`src/rtl/wb_port_arbiter.sv`:
```
// Purpose:      merges pipeline writeback with queued multi-cycle mul/div results onto one register-file write port.
// Latency:      pipeline writes pass through combinationally; an MDU result is written no earlier than 1 cycle after its push.
// Backpressure: o_mdu_rdy drops when the 2-entry result queue is full; o_wb_stall holds the pipeline while a starved entry drains.
//
// Ports:
//   i_clk, i_rst                              clock (rising edge), asynchronous active-high reset
//   i_pipe_wr_en, i_pipe_rd_idx, i_pipe_rd_data  pipeline writeback request
//   i_mdu_vld, o_mdu_rdy, i_mdu_rd_idx, i_mdu_data  MDU result handshake
//   o_wb_stall                                pipeline must hold its writeback inputs this cycle
//   o_rf_wr_en, o_rf_wr_idx, o_rf_wr_data     register-file write port
//   o_q_cnt                                   MDU result queue occupancy (0..2)
module wb_port_arbiter #(
    parameter int STARVE_LIMIT = 4
) (
    input  logic        i_clk,
    input  logic        i_rst,
    input  logic        i_pipe_wr_en,
    input  logic [4:0]  i_pipe_rd_idx,
    input  logic [31:0] i_pipe_rd_data,
    input  logic        i_mdu_vld,
    output logic        o_mdu_rdy,
    input  logic [4:0]  i_mdu_rd_idx,
    input  logic [31:0] i_mdu_data,
    output logic        o_wb_stall,
    output logic        o_rf_wr_en,
    output logic [4:0]  o_rf_wr_idx,
    output logic [31:0] o_rf_wr_data,
    output logic [1:0]  o_q_cnt
);

    localparam logic [3:0] STARVE_MAX = 4'(STARVE_LIMIT);

    // Result queue storage: index + data per entry.
    logic [4:0]  idx_q  [0:1];
    logic [31:0] data_q [0:1];

    logic        wr_ptr_q, wr_ptr_d;
    logic        rd_ptr_q, rd_ptr_d;
    logic [1:0]  cnt_q,    cnt_d;
    logic [3:0]  starve_q, starve_d;

    logic        push;
    logic        pop;
    logic        grant;
    logic [4:0]  head_idx;
    logic [31:0] head_data;

    assign head_idx  = idx_q[rd_ptr_q];
    assign head_data = data_q[rd_ptr_q];

    // Readiness depends only on registered occupancy, never on a same-cycle pop,
    // so there is no combinational path from the pipeline back to the MDU.
    assign push = i_mdu_vld && (cnt_q != 2'd2) && !i_rst;

    // The queue only wins the port when the pipeline is idle or the head has waited
    // long enough. Entries pushed this cycle are not visible until cnt_q updates.
    assign grant = (cnt_q != 2'd0) && (!i_pipe_wr_en || (starve_q == STARVE_MAX));
    assign pop   = grant;

    always_comb begin
        wr_ptr_d = wr_ptr_q;
        rd_ptr_d = rd_ptr_q;
        cnt_d    = cnt_q;
        starve_d = starve_q;

        if (push) begin
            wr_ptr_d = ~wr_ptr_q;
        end
        if (pop) begin
            rd_ptr_d = ~rd_ptr_q;
        end

        case ({push, pop})
            2'b10:   cnt_d = cnt_q + 2'd1;
            2'b01:   cnt_d = cnt_q - 2'd1;
            default: cnt_d = cnt_q;
        endcase

        // Age of the current head while the pipeline keeps the port busy.
        if (pop || (cnt_q == 2'd0)) begin
            starve_d = 4'd0;
        end else if (starve_q != STARVE_MAX) begin
            starve_d = starve_q + 4'd1;
        end
    end

    always_ff @(posedge i_clk or posedge i_rst) begin
        if (i_rst) begin
            wr_ptr_q <= 1'b0;
            rd_ptr_q <= 1'b0;
            cnt_q    <= 2'd0;
            starve_q <= 4'd0;
        end else begin
            wr_ptr_q <= wr_ptr_d;
            rd_ptr_q <= rd_ptr_d;
            cnt_q    <= cnt_d;
            starve_q <= starve_d;
        end
    end

    // Payload storage needs no reset: occupancy alone says which entries are live.
    always_ff @(posedge i_clk) begin
        if (push) begin
            idx_q[wr_ptr_q]  <= i_mdu_rd_idx;
            data_q[wr_ptr_q] <= i_mdu_data;
        end
    end

    // Outputs are forced quiet while reset is held, independent of pipeline inputs.
    always_comb begin
        o_mdu_rdy    = 1'b0;
        o_wb_stall   = 1'b0;
        o_rf_wr_en   = 1'b0;
        o_rf_wr_idx  = 5'd0;
        o_rf_wr_data = 32'd0;
        o_q_cnt      = 2'd0;
        if (!i_rst) begin
            o_mdu_rdy  = (cnt_q != 2'd2);
            o_wb_stall = i_pipe_wr_en && grant;
            o_q_cnt    = cnt_q;
            if (grant) begin
                // An x0 head still drains; only the write itself is suppressed.
                o_rf_wr_en   = (head_idx != 5'd0);
                o_rf_wr_idx  = head_idx;
                o_rf_wr_data = head_data;
            end else begin
                o_rf_wr_en   = i_pipe_wr_en && (i_pipe_rd_idx != 5'd0);
                o_rf_wr_idx  = i_pipe_rd_idx;
                o_rf_wr_data = i_pipe_rd_data;
            end
        end
    end

endmodule

```
`config.mk`:
```
export PLATFORM = asap7
export DESIGN_NAME = wb_port_arbiter
export DESIGN_NICKNAME = d
export VERILOG_FILES = /design/src/rtl/wb_port_arbiter.sv
export SDC_FILE = /design/constraint.sdc
export NUM_CORES = 1
export LEC_CHECK = 0
export CAP_MARGIN = 5
export CORE_MARGIN = 2
export CORE_UTILIZATION = 35
export CORNER = WC
export CTS_CLUSTER_DIAMETER = 50
export DETAILED_ROUTE_END_ITERATION = 7
export DONT_BUFFER_PORTS = 1
export PLACE_DENSITY = 0.57
export SLEW_MARGIN = 20
export SYNTH_ARGS = -nofsm -noshare
export SYNTH_HDL_FRONTEND = slang
export SYNTH_SLANG_ARGS = --single-unit
```
`constraint.sdc`:
```
# times in ps, capacitances in fF
create_clock -name i_clk -period 698 [get_ports i_clk]
set_input_delay 0 -clock i_clk [delete_from_list [all_inputs] [get_ports i_clk]]
set_output_delay 0 -clock i_clk [all_outputs]
set_load 0.5 [all_outputs]
```
Word-level counts from Yosys, hierarchy flattened --
Memories as Yosys holds them, arrays and structs flattened. Cells that the tools add are included.
Operators by class: div/mod/pow operators 0, shifts and indexed selects 0, equal/unequal tests 5, bitwise gates (word level) 2, $lt $le $gt $ge 0, multiplexer cells 14, add/sub/neg operators 3, multiply operators 0, reduce and logical (&&, ||, !) cells 15
Operators by type and width (count):
- 32-bit two-way mux | 2
- 5-bit two-way mux | 2
- 5-bit nonzero test | 2
- 4-bit two-way mux | 2
- 1-bit two-way mux | 6
- 2-bit nonzero test | 3
- 1-bit logical AND | 5
- 4-bit by 1-bit adder with 4-bit output, second input constant | 1
- 4-bit by 3-bit equality test with 1-bit output, second input constant | 1
- 4-bit by 3-bit != test with 1-bit output, second input constant | 1
- 2-bit one-hot mux with 2 select lines | 1
- 2-bit by 1-bit adder with 2-bit output, second input constant | 1
- 2-bit by 1-bit equality test with 1-bit output, second input constant | 1
- 2-bit equality test, second input constant | 1
- 1-bit logical NOT | 2
- 2-bit logical NOT | 1
- 1-bit logical OR | 2
- 2-bit two-way mux | 1
- 2-bit != test, second input constant | 1
- 1-bit NOT | 2
- 2-bit by 1-bit subtractor with 2-bit output, second input constant | 1
Storage, ports and cells: memories kept 2, latch bits 0, memory bits (writable) 74, ROM bits 0, output and inout port bits 42, register bits 8
Memory list:
- data_q | words 2, bits a word 32, rd ports 1, clocked after Yosys merged registers in 0, wr ports 1, RTL line 35 | logic [31:0] data_q [0:1];
- idx_q | words 2, bits a word 5, rd ports 1, clocked after Yosys merged registers in 0, wr ports 1, RTL line 34 | logic [4:0] idx_q [0:1];

Logic depth before layout (Yosys ltp) --
Gate-level depths: netlist (run 1).
depth in word-level cells 5, mapped depth 8, depth with buffers taken out 4

Worst setup path after synthesis (run 1) --
No wires, ideal clock.
path kind reg2reg, from reg starve_q[0], to reg cnt_q[0], slack 334.6 ps, cell stages (with the launch flop) 6, required time 663.8 ps, library setup time 34.2 ps, data arrival time 329.2 ps, path buffers 1, cells stage by stage DFFASRHQNx1 AND2x2 AO31x2 BUFx2 AND2x2 XNOR2x2
Between the ends: cells in the longest elaborated chain, start to end 5
Ends and longest elaborated chain:
- start: declaration | RTL line 40 | logic [3:0] starve_q, starve_d;
- start signal: assignment | RTL line 97 | starve_q <= starve_d;
- 4-bit by 3-bit equality test with 1-bit output * | RTL line 57 | assign grant = (cnt_q != 2'd0) && (!i_pipe_wr_en || (starve_q == STARVE_MAX));
- 1-bit logical OR * | RTL line 57
- 1-bit logical AND * | RTL line 57
- 2-bit by 1-bit equality test with 1-bit output / 2-bit equality test (equally long branches) | RTL line 73 | case ({push, pop})
- 2-bit one-hot mux with 2 select lines / 2-bit nonzero test (equally long branches)
- end signal: assignment | RTL line 96 | cnt_q <= cnt_d;
- end: declaration | RTL line 39 | logic [1:0] cnt_q, cnt_d;
Every way passes the cells marked *; elsewhere a longest branch is shown, timed or not. A chain may end at the register's enable or synchronous reset.

Worst setup path in the final report (run 1) --
from reg cnt_q[1], to out o_rf_wr_data[23]
Between the ends: cells in the longest elaborated chain, start to end 4
Ends and longest elaborated chain:
- 2-bit nonzero test | RTL line 57
- 1-bit logical AND | RTL line 57
- 32-bit two-way mux | RTL line 121 | if (grant) begin
- 32-bit two-way mux | RTL line 117 | if (!i_rst) begin
- end: declaration | RTL line 27 | output logic [31:0] o_rf_wr_data,
Every way passes these cells.

==> impl_metrics.env, run 1 <==
export IMPL_track_usage_pct=6.664
export IMPL_cts_setup_buffers=0
export IMPL_fin_cells=791
export IMPL_vias=5488
export IMPL_die_area_um2=324.9
export IMPL_dr_first_iter_drc_count=105
export IMPL_grt_pass1_wl_um=2742
export IMPL_period_share_pct=81.56
export IMPL_avgSynthCellArea_um2=0.1247
export IMPL_synth_cell_types=35
export IMPL_cts_resized=0
export IMPL_io_buffer_count=0
export IMPL_area_growth_pct=20.16
export IMPL_synth_warnings=1
export IMPL_reg2reg_depth=6
export IMPL_ys_seq_area_share_pct=35.75
export IMPL_m4_length_um=131
export IMPL_fin_setup_tns_ps=0
export IMPL_rsz0062_at_grt="false"
export IMPL_drv_slew=0
export IMPL_clk_pin_slew_ps=38
export IMPL_p_total_mw=0.6669
export IMPL_n_antenna_cell=0
export IMPL_ff2ff_setup_slack_ps=202
export IMPL_hold_violations=0
export IMPL_wl_m2_um=702
export IMPL_drtPass1Iterations=3
export IMPL_crit_required_ps=698
export IMPL_avgRoutedWirePerCell_um=2.331
export IMPL_via_per_inst=6.938
export IMPL_crit_path_start_kind="register"
export IMPL_fill_cells=1017
export IMPL_reg2reg_to="data_q[0][18]"
export IMPL_status="finished clean"
export IMPL_worst_slew_pin_slew_ps=240.2
export IMPL_grt_max_degree=51
export IMPL_cts_tree="done"
export IMPL_r2r_start="cnt_q[0]"
export IMPL_min_from="i_mdu_data[31]"
export IMPL_min_path_cells=4
export IMPL_p_leak_nw=905.3
export IMPL_end_kind="primary output"
export IMPL_powerDensity_nw_per_um2=8062
export IMPL_die_x_um=18.03
export IMPL_rows=51
export IMPL_syn_area_um2=68.85
export IMPL_gp_congestion=0.5415
export IMPL_die_height_um=18.03
export IMPL_setup_worst_path_class="register to primary output"
export IMPL_clock_latency_ps=94
export IMPL_gr_total_overflow=0
export IMPL_nets=762
export IMPL_layout_drive_gt1_share_pct=50.07
export IMPL_timing_slew_headroom_pct=24.95
export IMPL_cts_sinks=82
export IMPL_dp_cells=615
export IMPL_maxUsedRoutingLayer="M5"
export IMPL_cts_hold_buf=127
export IMPL_max_freq_mhz=1757
export IMPL_ioPinCount=120
export IMPL_holdWs_ps=3.695
export IMPL_vdd_drop_max_uv=2574
export IMPL_drt_total_wl_um=1844
export IMPL_holdPathEnd="data_q[1][31]"
export IMPL_fin_crit_ps=569.3
export IMPL_worstHoldPathType="primary input to register"
export IMPL_start_util_pct=35.89
export IMPL_clock_path_buffers=2
export IMPL_htreeDepth=3
export IMPL_wl_m3_um=870
export IMPL_coreArea_um2=191.8
export IMPL_cts_root_buffer="BUFx4"
export IMPL_max_cap_violations=0
export IMPL_synthCells=552
export IMPL_fin_skew_ps=6.391
export IMPL_setup_viol=0
export IMPL_synth_seq_cells=82
export IMPL_ant_nets=0
export IMPL_cts_buffers=9
export IMPL_critPathArrivalTime_ps=569
export IMPL_hpwl_um=1217
export IMPL_drc_errors=0
export IMPL_grt_pass1_vias=5128
export IMPL_cp_max_fo=26
[worst max-delay path by stage]
stage                            from          endpoint  slack (ps)  depth (start not counted)
after floorplan           starve_q[0]          cnt_q[0]         335                          5
after CTS                    cnt_q[1]  o_rf_wr_data[23]         128                          4
after global placement       cnt_q[0]          wr_ptr_q         237                          4
after detailed placement     cnt_q[0]          wr_ptr_q         232                          4
final                        cnt_q[1]  o_rf_wr_data[23]         129                          4
after global routing         cnt_q[1]  o_rf_wr_data[23]         104                          4
[worst max-delay path, stage by stage, from the launching register on]
cell and delay, ps:
DFFASRHQNx1 135, NAND2x1 127, BUFx3 100, AND4x1 68, OA21x2 37
[kinds of logic after synthesis]
| family | count (synthesis) | share of synthesized area [%] |
|---|---|---|
| compound gates | 198 | 30.69 |
| other cells | 1 | 0.06353 |
| xor+xnor | 6 | 1.419 |
| buf+inv | 98 | 9.805 |
| flops | 82 | 35.75 |
| simple gates | 167 | 22.28 |
[power by group]
group | leakage (nW) | total (mW) | switching [mW] | internal [mW]
Combinational | 615 | 0.330 | 0.156 | 0.173
Clock | 41.1 | 0.0847 | 0.0384 | 0.0463
Sequential | 249 | 0.253 | 0.0462 | 0.206
[cell usage after synthesis, drive strengths merged]
master | instances | area, um^2
AND4 | 38 | 3.878
AO31 | 1 | 0.2333
AND5 | 1 | 0.1166
AO21 | 39 | 3.835
AOI21 | 37 | 4.316
NOR2 | 3 | 0.3208
AO211 | 1 | 0.2333
DFFASRHQN | 8 | 3.033
BUF | 53 | 4.709
XNOR2 | 4 | 0.6561
OA211 | 1 | 0.1166
NAND2 | 74 | 6.474
OA21 | 115 | 11.74
OR3 | 39 | 3.412
AOI211 | 1 | 0.1750
OR5 | 1 | 0.1166
AOI22 | 1 | 0.1458
AND2 | 4 | 0.4082
XOR2 | 2 | 0.3208
OAI21 | 1 | 0.1166
TIEHI | 1 | 0.04374
OA31 | 1 | 0.2187
INV | 45 | 2.041
DFFHQN | 74 | 21.58
AND3 | 7 | 0.6124
[flip-flops by register name, indices dropped and copies added, names as in the netlist]
name      flops
data_q       64
idx_q        10
starve_q      4
cnt_q         2
rd_ptr_q      1
wr_ptr_q      1
[final cells by class]
class | count | area [um^2] | share of cell area [%]
Tie cell | 8 | 0.3499 | 0.4230
Clock buffer | 15 | 2.114 | 2.556
Inverter | 45 | 2.056 | 2.485
Clock inverter | 1 | 0.1021 | 0.1234
Timing Repair Buffer | 167 | 13.08 | 15.81
Multi-Input combinational cell | 371 | 37.44 | 45.26
Sequential cell | 82 | 24.61 | 29.75
Tap cell | 102 | 2.974 | 3.595
[cell usage in the layout (no fill, tap or decap), drive strengths merged, types with 2 or more instances in the layout]
cell type / n
AND2: 4
AND3: 7
AND4: 38
AO21: 39
AOI21: 37
BUF: 182
DFFASRHQN: 8
DFFHQN: 74
INV: 46
NAND2: 74
NOR2: 3
OA21: 115
OR3: 39
TIEHI: 8
XNOR2: 4
XOR2: 2
[routing by layer]
metal  vias up  track usage [%]
M3         297            13.27
M2        2939            13.63
M4         105            2.188
M1        2147                -
M7           -                0
M5           0            3.513
M6           0                0
[through the flow]
stage	setup slack [ps]	instance area (um^2)	util, %
2_1_floorplan	334.6	69.15	-
3_3_place_gp	236.6	68.00	35.45
3_5_place_dp	232.3	68.00	35.45
4_1_cts	127.9	79.48	41.43
5_1_grt	104.3	82.73	43.12
6_report	128.7	82.73	43.12
(Power assumes the default switching activity.)
==> run 2: changes to the inputs <==
--- a/config.mk
+++ b/config.mk
@@ -5,6 +5,7 @@
 export SDC_FILE = /design/constraint.sdc
 export NUM_CORES = 1
 export LEC_CHECK = 0
+export ABC_AREA = 1
 export CAP_MARGIN = 5
 export CORE_MARGIN = 2
 export CORE_UTILIZATION = 35
==> constraint.sdc (replaced) <==
# times in ps, capacitances in fF
create_clock -name i_clk -period 550 [get_ports i_clk]
set_input_delay 0 -clock i_clk [delete_from_list [all_inputs] [get_ports i_clk]]
set_output_delay 0 -clock i_clk [all_outputs]
set_load 0.5 [all_outputs]
==> run 2 against run 1 <==
Against the previous run: setup slack worse by 100 ps; largest power group unchanged; worst hold slack got worse by 0.71 ps; cell area fell by 0.78%.
==> impl_metrics.env, run 2 <==
export IMPL_fin_skew_ps=5.729
export IMPL_yosysMostFrequentCell="NOR2x1"
export IMPL_final_common_cell="BUFx2"
export IMPL_dp_cells=597
export IMPL_ant_nets=0
export IMPL_die_height_um=17.60
export IMPL_setup_viol=0
export IMPL_grt_pass1_vias=4641
export IMPL_wl_m2_um=583
export IMPL_period_share_pct=94.92
export IMPL_fill_cells=945
export IMPL_ys_top_cells_by_area="DFFHQNx1, NOR2x1, OA21x2, AOI21x1, AO21x1"
export IMPL_area_growth_pct=26.80
export IMPL_cts_sinks=82
export IMPL_syn_area_um2=64.74
export IMPL_avgRoutedWirePerCell_um=1.780
export IMPL_ys_flop_type="DFFHQNx1"
export IMPL_drt_total_wl_um=1445
export IMPL_gr_total_overflow=0
export IMPL_use_m4_pct=2.207
export IMPL_busiest_layer="M2"
export IMPL_m2_usage_pct=12.01
export IMPL_htreeDepth=3
export IMPL_synth_warnings=1
export IMPL_wl_m3_um=646
export IMPL_drc_errors=0
export IMPL_die_x_um=17.60
export IMPL_max_freq_mhz=1915
export IMPL_m4_length_um=108
export IMPL_die_area_um2=309.7
export IMPL_synthCells=517
export IMPL_cts_buffers=9
export IMPL_async_reset_ff_share_pct=9.756
export IMPL_coreArea_um2=178.6
export IMPL_worst_slew_pin_slew_ps=179.2
export IMPL_setup_worst_path_class="register to primary output"
export IMPL_rsz0062_at_grt="false"
export IMPL_cts_tree="done"
export IMPL_fin_crit_ps=522.1
export IMPL_rows=49
export IMPL_start_util_pct=36.24
export IMPL_ioPinCount=120
export IMPL_track_usage_pct=5.561
export IMPL_cp_max_fo=30
export IMPL_n_antenna_cell=0
export IMPL_vdd_drop_max_uv=2139
export IMPL_vias=4847
export IMPL_gp_congestion=0.5386
export IMPL_cts_resized=0
export IMPL_cts_root_buffer="BUFx4"
export IMPL_dr_first_iter_drc_count=97
export IMPL_final_cell_mix="BUFx2, NOR2x1, DFFHQNx1"
export IMPL_crit_required_ps=550
export IMPL_clock_path_buffers=2
export IMPL_multi_input_area_um2=33.59
export IMPL_clk_pin_slew_ps=37
export IMPL_regMostFlops="data_q"
export IMPL_clock_latency_ps=93
export IMPL_nets=787
export IMPL_worstHoldPathType="primary input to register"
export IMPL_max_cap_violations=0
export IMPL_synth_area_leader_cell="DFFHQNx1"
export IMPL_ff_latch_area_um2=24.61
export IMPL_hpwl_um=1008
export IMPL_crit_path_start_kind="register"
export IMPL_layout_drive_gt1_share_pct=46.36
export IMPL_grt_pass1_wl_um=2238
export IMPL_m3_usage_pct=10.33
export IMPL_synthTopCellsByCount="NOR2x1, DFFHQNx1, OA21x2, AO21x1, INVx1"
export IMPL_powerDensity_nw_per_um2=10580
export IMPL_end_kind="primary output"
export IMPL_synth_seq_cells=82
export IMPL_status="finished clean"
export IMPL_hold_violations=0
export IMPL_yosysTopAreaCellShare_pct=33.33
export IMPL_drtPass1Iterations=3
export IMPL_largest_reg_flops=64
export IMPL_grt_max_degree=49
export IMPL_via_per_inst=5.969
export IMPL_drv_slew=0
export IMPL_io_buffer_count=0
export IMPL_timing_slew_headroom_pct=44.01
export IMPL_synth_cell_types=27
export IMPL_ys_seq_area_share_pct=38.02
export IMPL_fin_cells=812
export IMPL_critPathArrivalTime_ps=522
export IMPL_avgSynthCellArea_um2=0.1252
export IMPL_p_leak_nw=898.8
export IMPL_final_core_utilization_pct=45.96
export IMPL_fin_setup_tns_ps=0
export IMPL_reg_largest_list="data_q (64), idx_q (10), starve_q (4)"
run 2: changes by cell type in the layout (fill, tap and decap cells not counted), moves of 3 or more:
| cell | previous run | this run |
|---|---|---|
| BUFx3 | 4 | 1 |
| NAND2x1 | 74 | 39 |
| INVx1 | 41 | 50 |
| BUFx6f | 1 | 5 |
| OA21x2 | 115 | 65 |
| NOR2x1 | 2 | 91 |
| BUFx10 | 6 | 1 |
| AO21x1 | 10 | 52 |
| AND4x1 | 38 | 1 |
| BUFx2 | 159 | 203 |
| AOI21x1 | 37 | 41 |
| OAI21x1 | 1 | 8 |
| OR3x1 | 39 | 2 |
run 2: cells by family after synthesis:
family	count (synthesis)	share of synthesized area (%)
flops	82	38.02
compound gates	193	30.36
other cells	1	0.06757
simple gates	148	20.54
buf+inv	89	10.02
xor+xnor	4	0.9910
run 2: worst paths after layout:
check	from	end	slack, ps	cells past startpoint
hold reg to reg	starve_q[0]	starve_q[0]	110	1
setup reg to reg	cnt_q[1]	data_q[0][16]	76	7
min in group asynchronous	i_rst	starve_q[2]	6	4
setup / recovery	starve_q[1]	o_rf_wr_data[17]	28	7
max in group asynchronous	i_rst	starve_q[1]	499	4
hold / removal	i_pipe_wr_en	starve_q[0]	3	5
run 2: report_power, final:
group / total (mW) / internal [mW] / switching, mW / leakage [nW]
combinational: 0.440 / 0.250 / 0.189 / 613
sequential: 0.317 / 0.263 / 0.0538 / 242
clock: 0.111 / 0.0612 / 0.0503 / 43.9
total: 0.868 / 0.574 / 0.293 / 899
run 2: timing repair:
action,in CTS,in global routing
setup buffers,0,3
hold buffers,125,71
setup endpoints to repair,0,5
endpoints found under the hold margin,89,49
run 2: critical path: stages, from the launching register on:
cell	delay [ps]
DFFASRHQNx1	115
AND2x2	45
AOI21x1	37
NOR2x1	49
BUFx6f	50
BUFx6f	50
AOI21x1	29
OA21x2	38
run 2: metal layers:
metal | up-vias | share of wire, %
M4 | 76 | 7.5
M7 | - | 0
M2 | 2535 | 40
M5 | 0 | 7.3
M3 | 190 | 45
M1 | 2046 | -
M6 | 0 | 0
run 2: final cells by class:
type | count | area share, %
clock buffer | 13 | 2.522
clock inverter | 3 | 0.5684
inverter | 53 | 2.877
multi-input combinational | 345 | 40.92
sequential | 82 | 29.98
tap | 98 | 3.481
tie | 8 | 0.4263
timing repair buffer | 210 | 19.22
run 2: metrics by stage:
step           instance area (um^2)  power, mW  hold WS, ps  setup slack (ps)
5_1_grt                       82.09     0.9063        3.711             2.504
4_1_cts                       76.69     0.8432       -68.31             17.61
3_3_place_gp                  65.04     0.6719        12.93             119.6
2_1_floorplan                 65.04     0.6586        12.72             170.9
6_report                      82.09     0.8685        2.989             27.93
3_5_place_dp                  65.04     0.6767        13.19             107.1
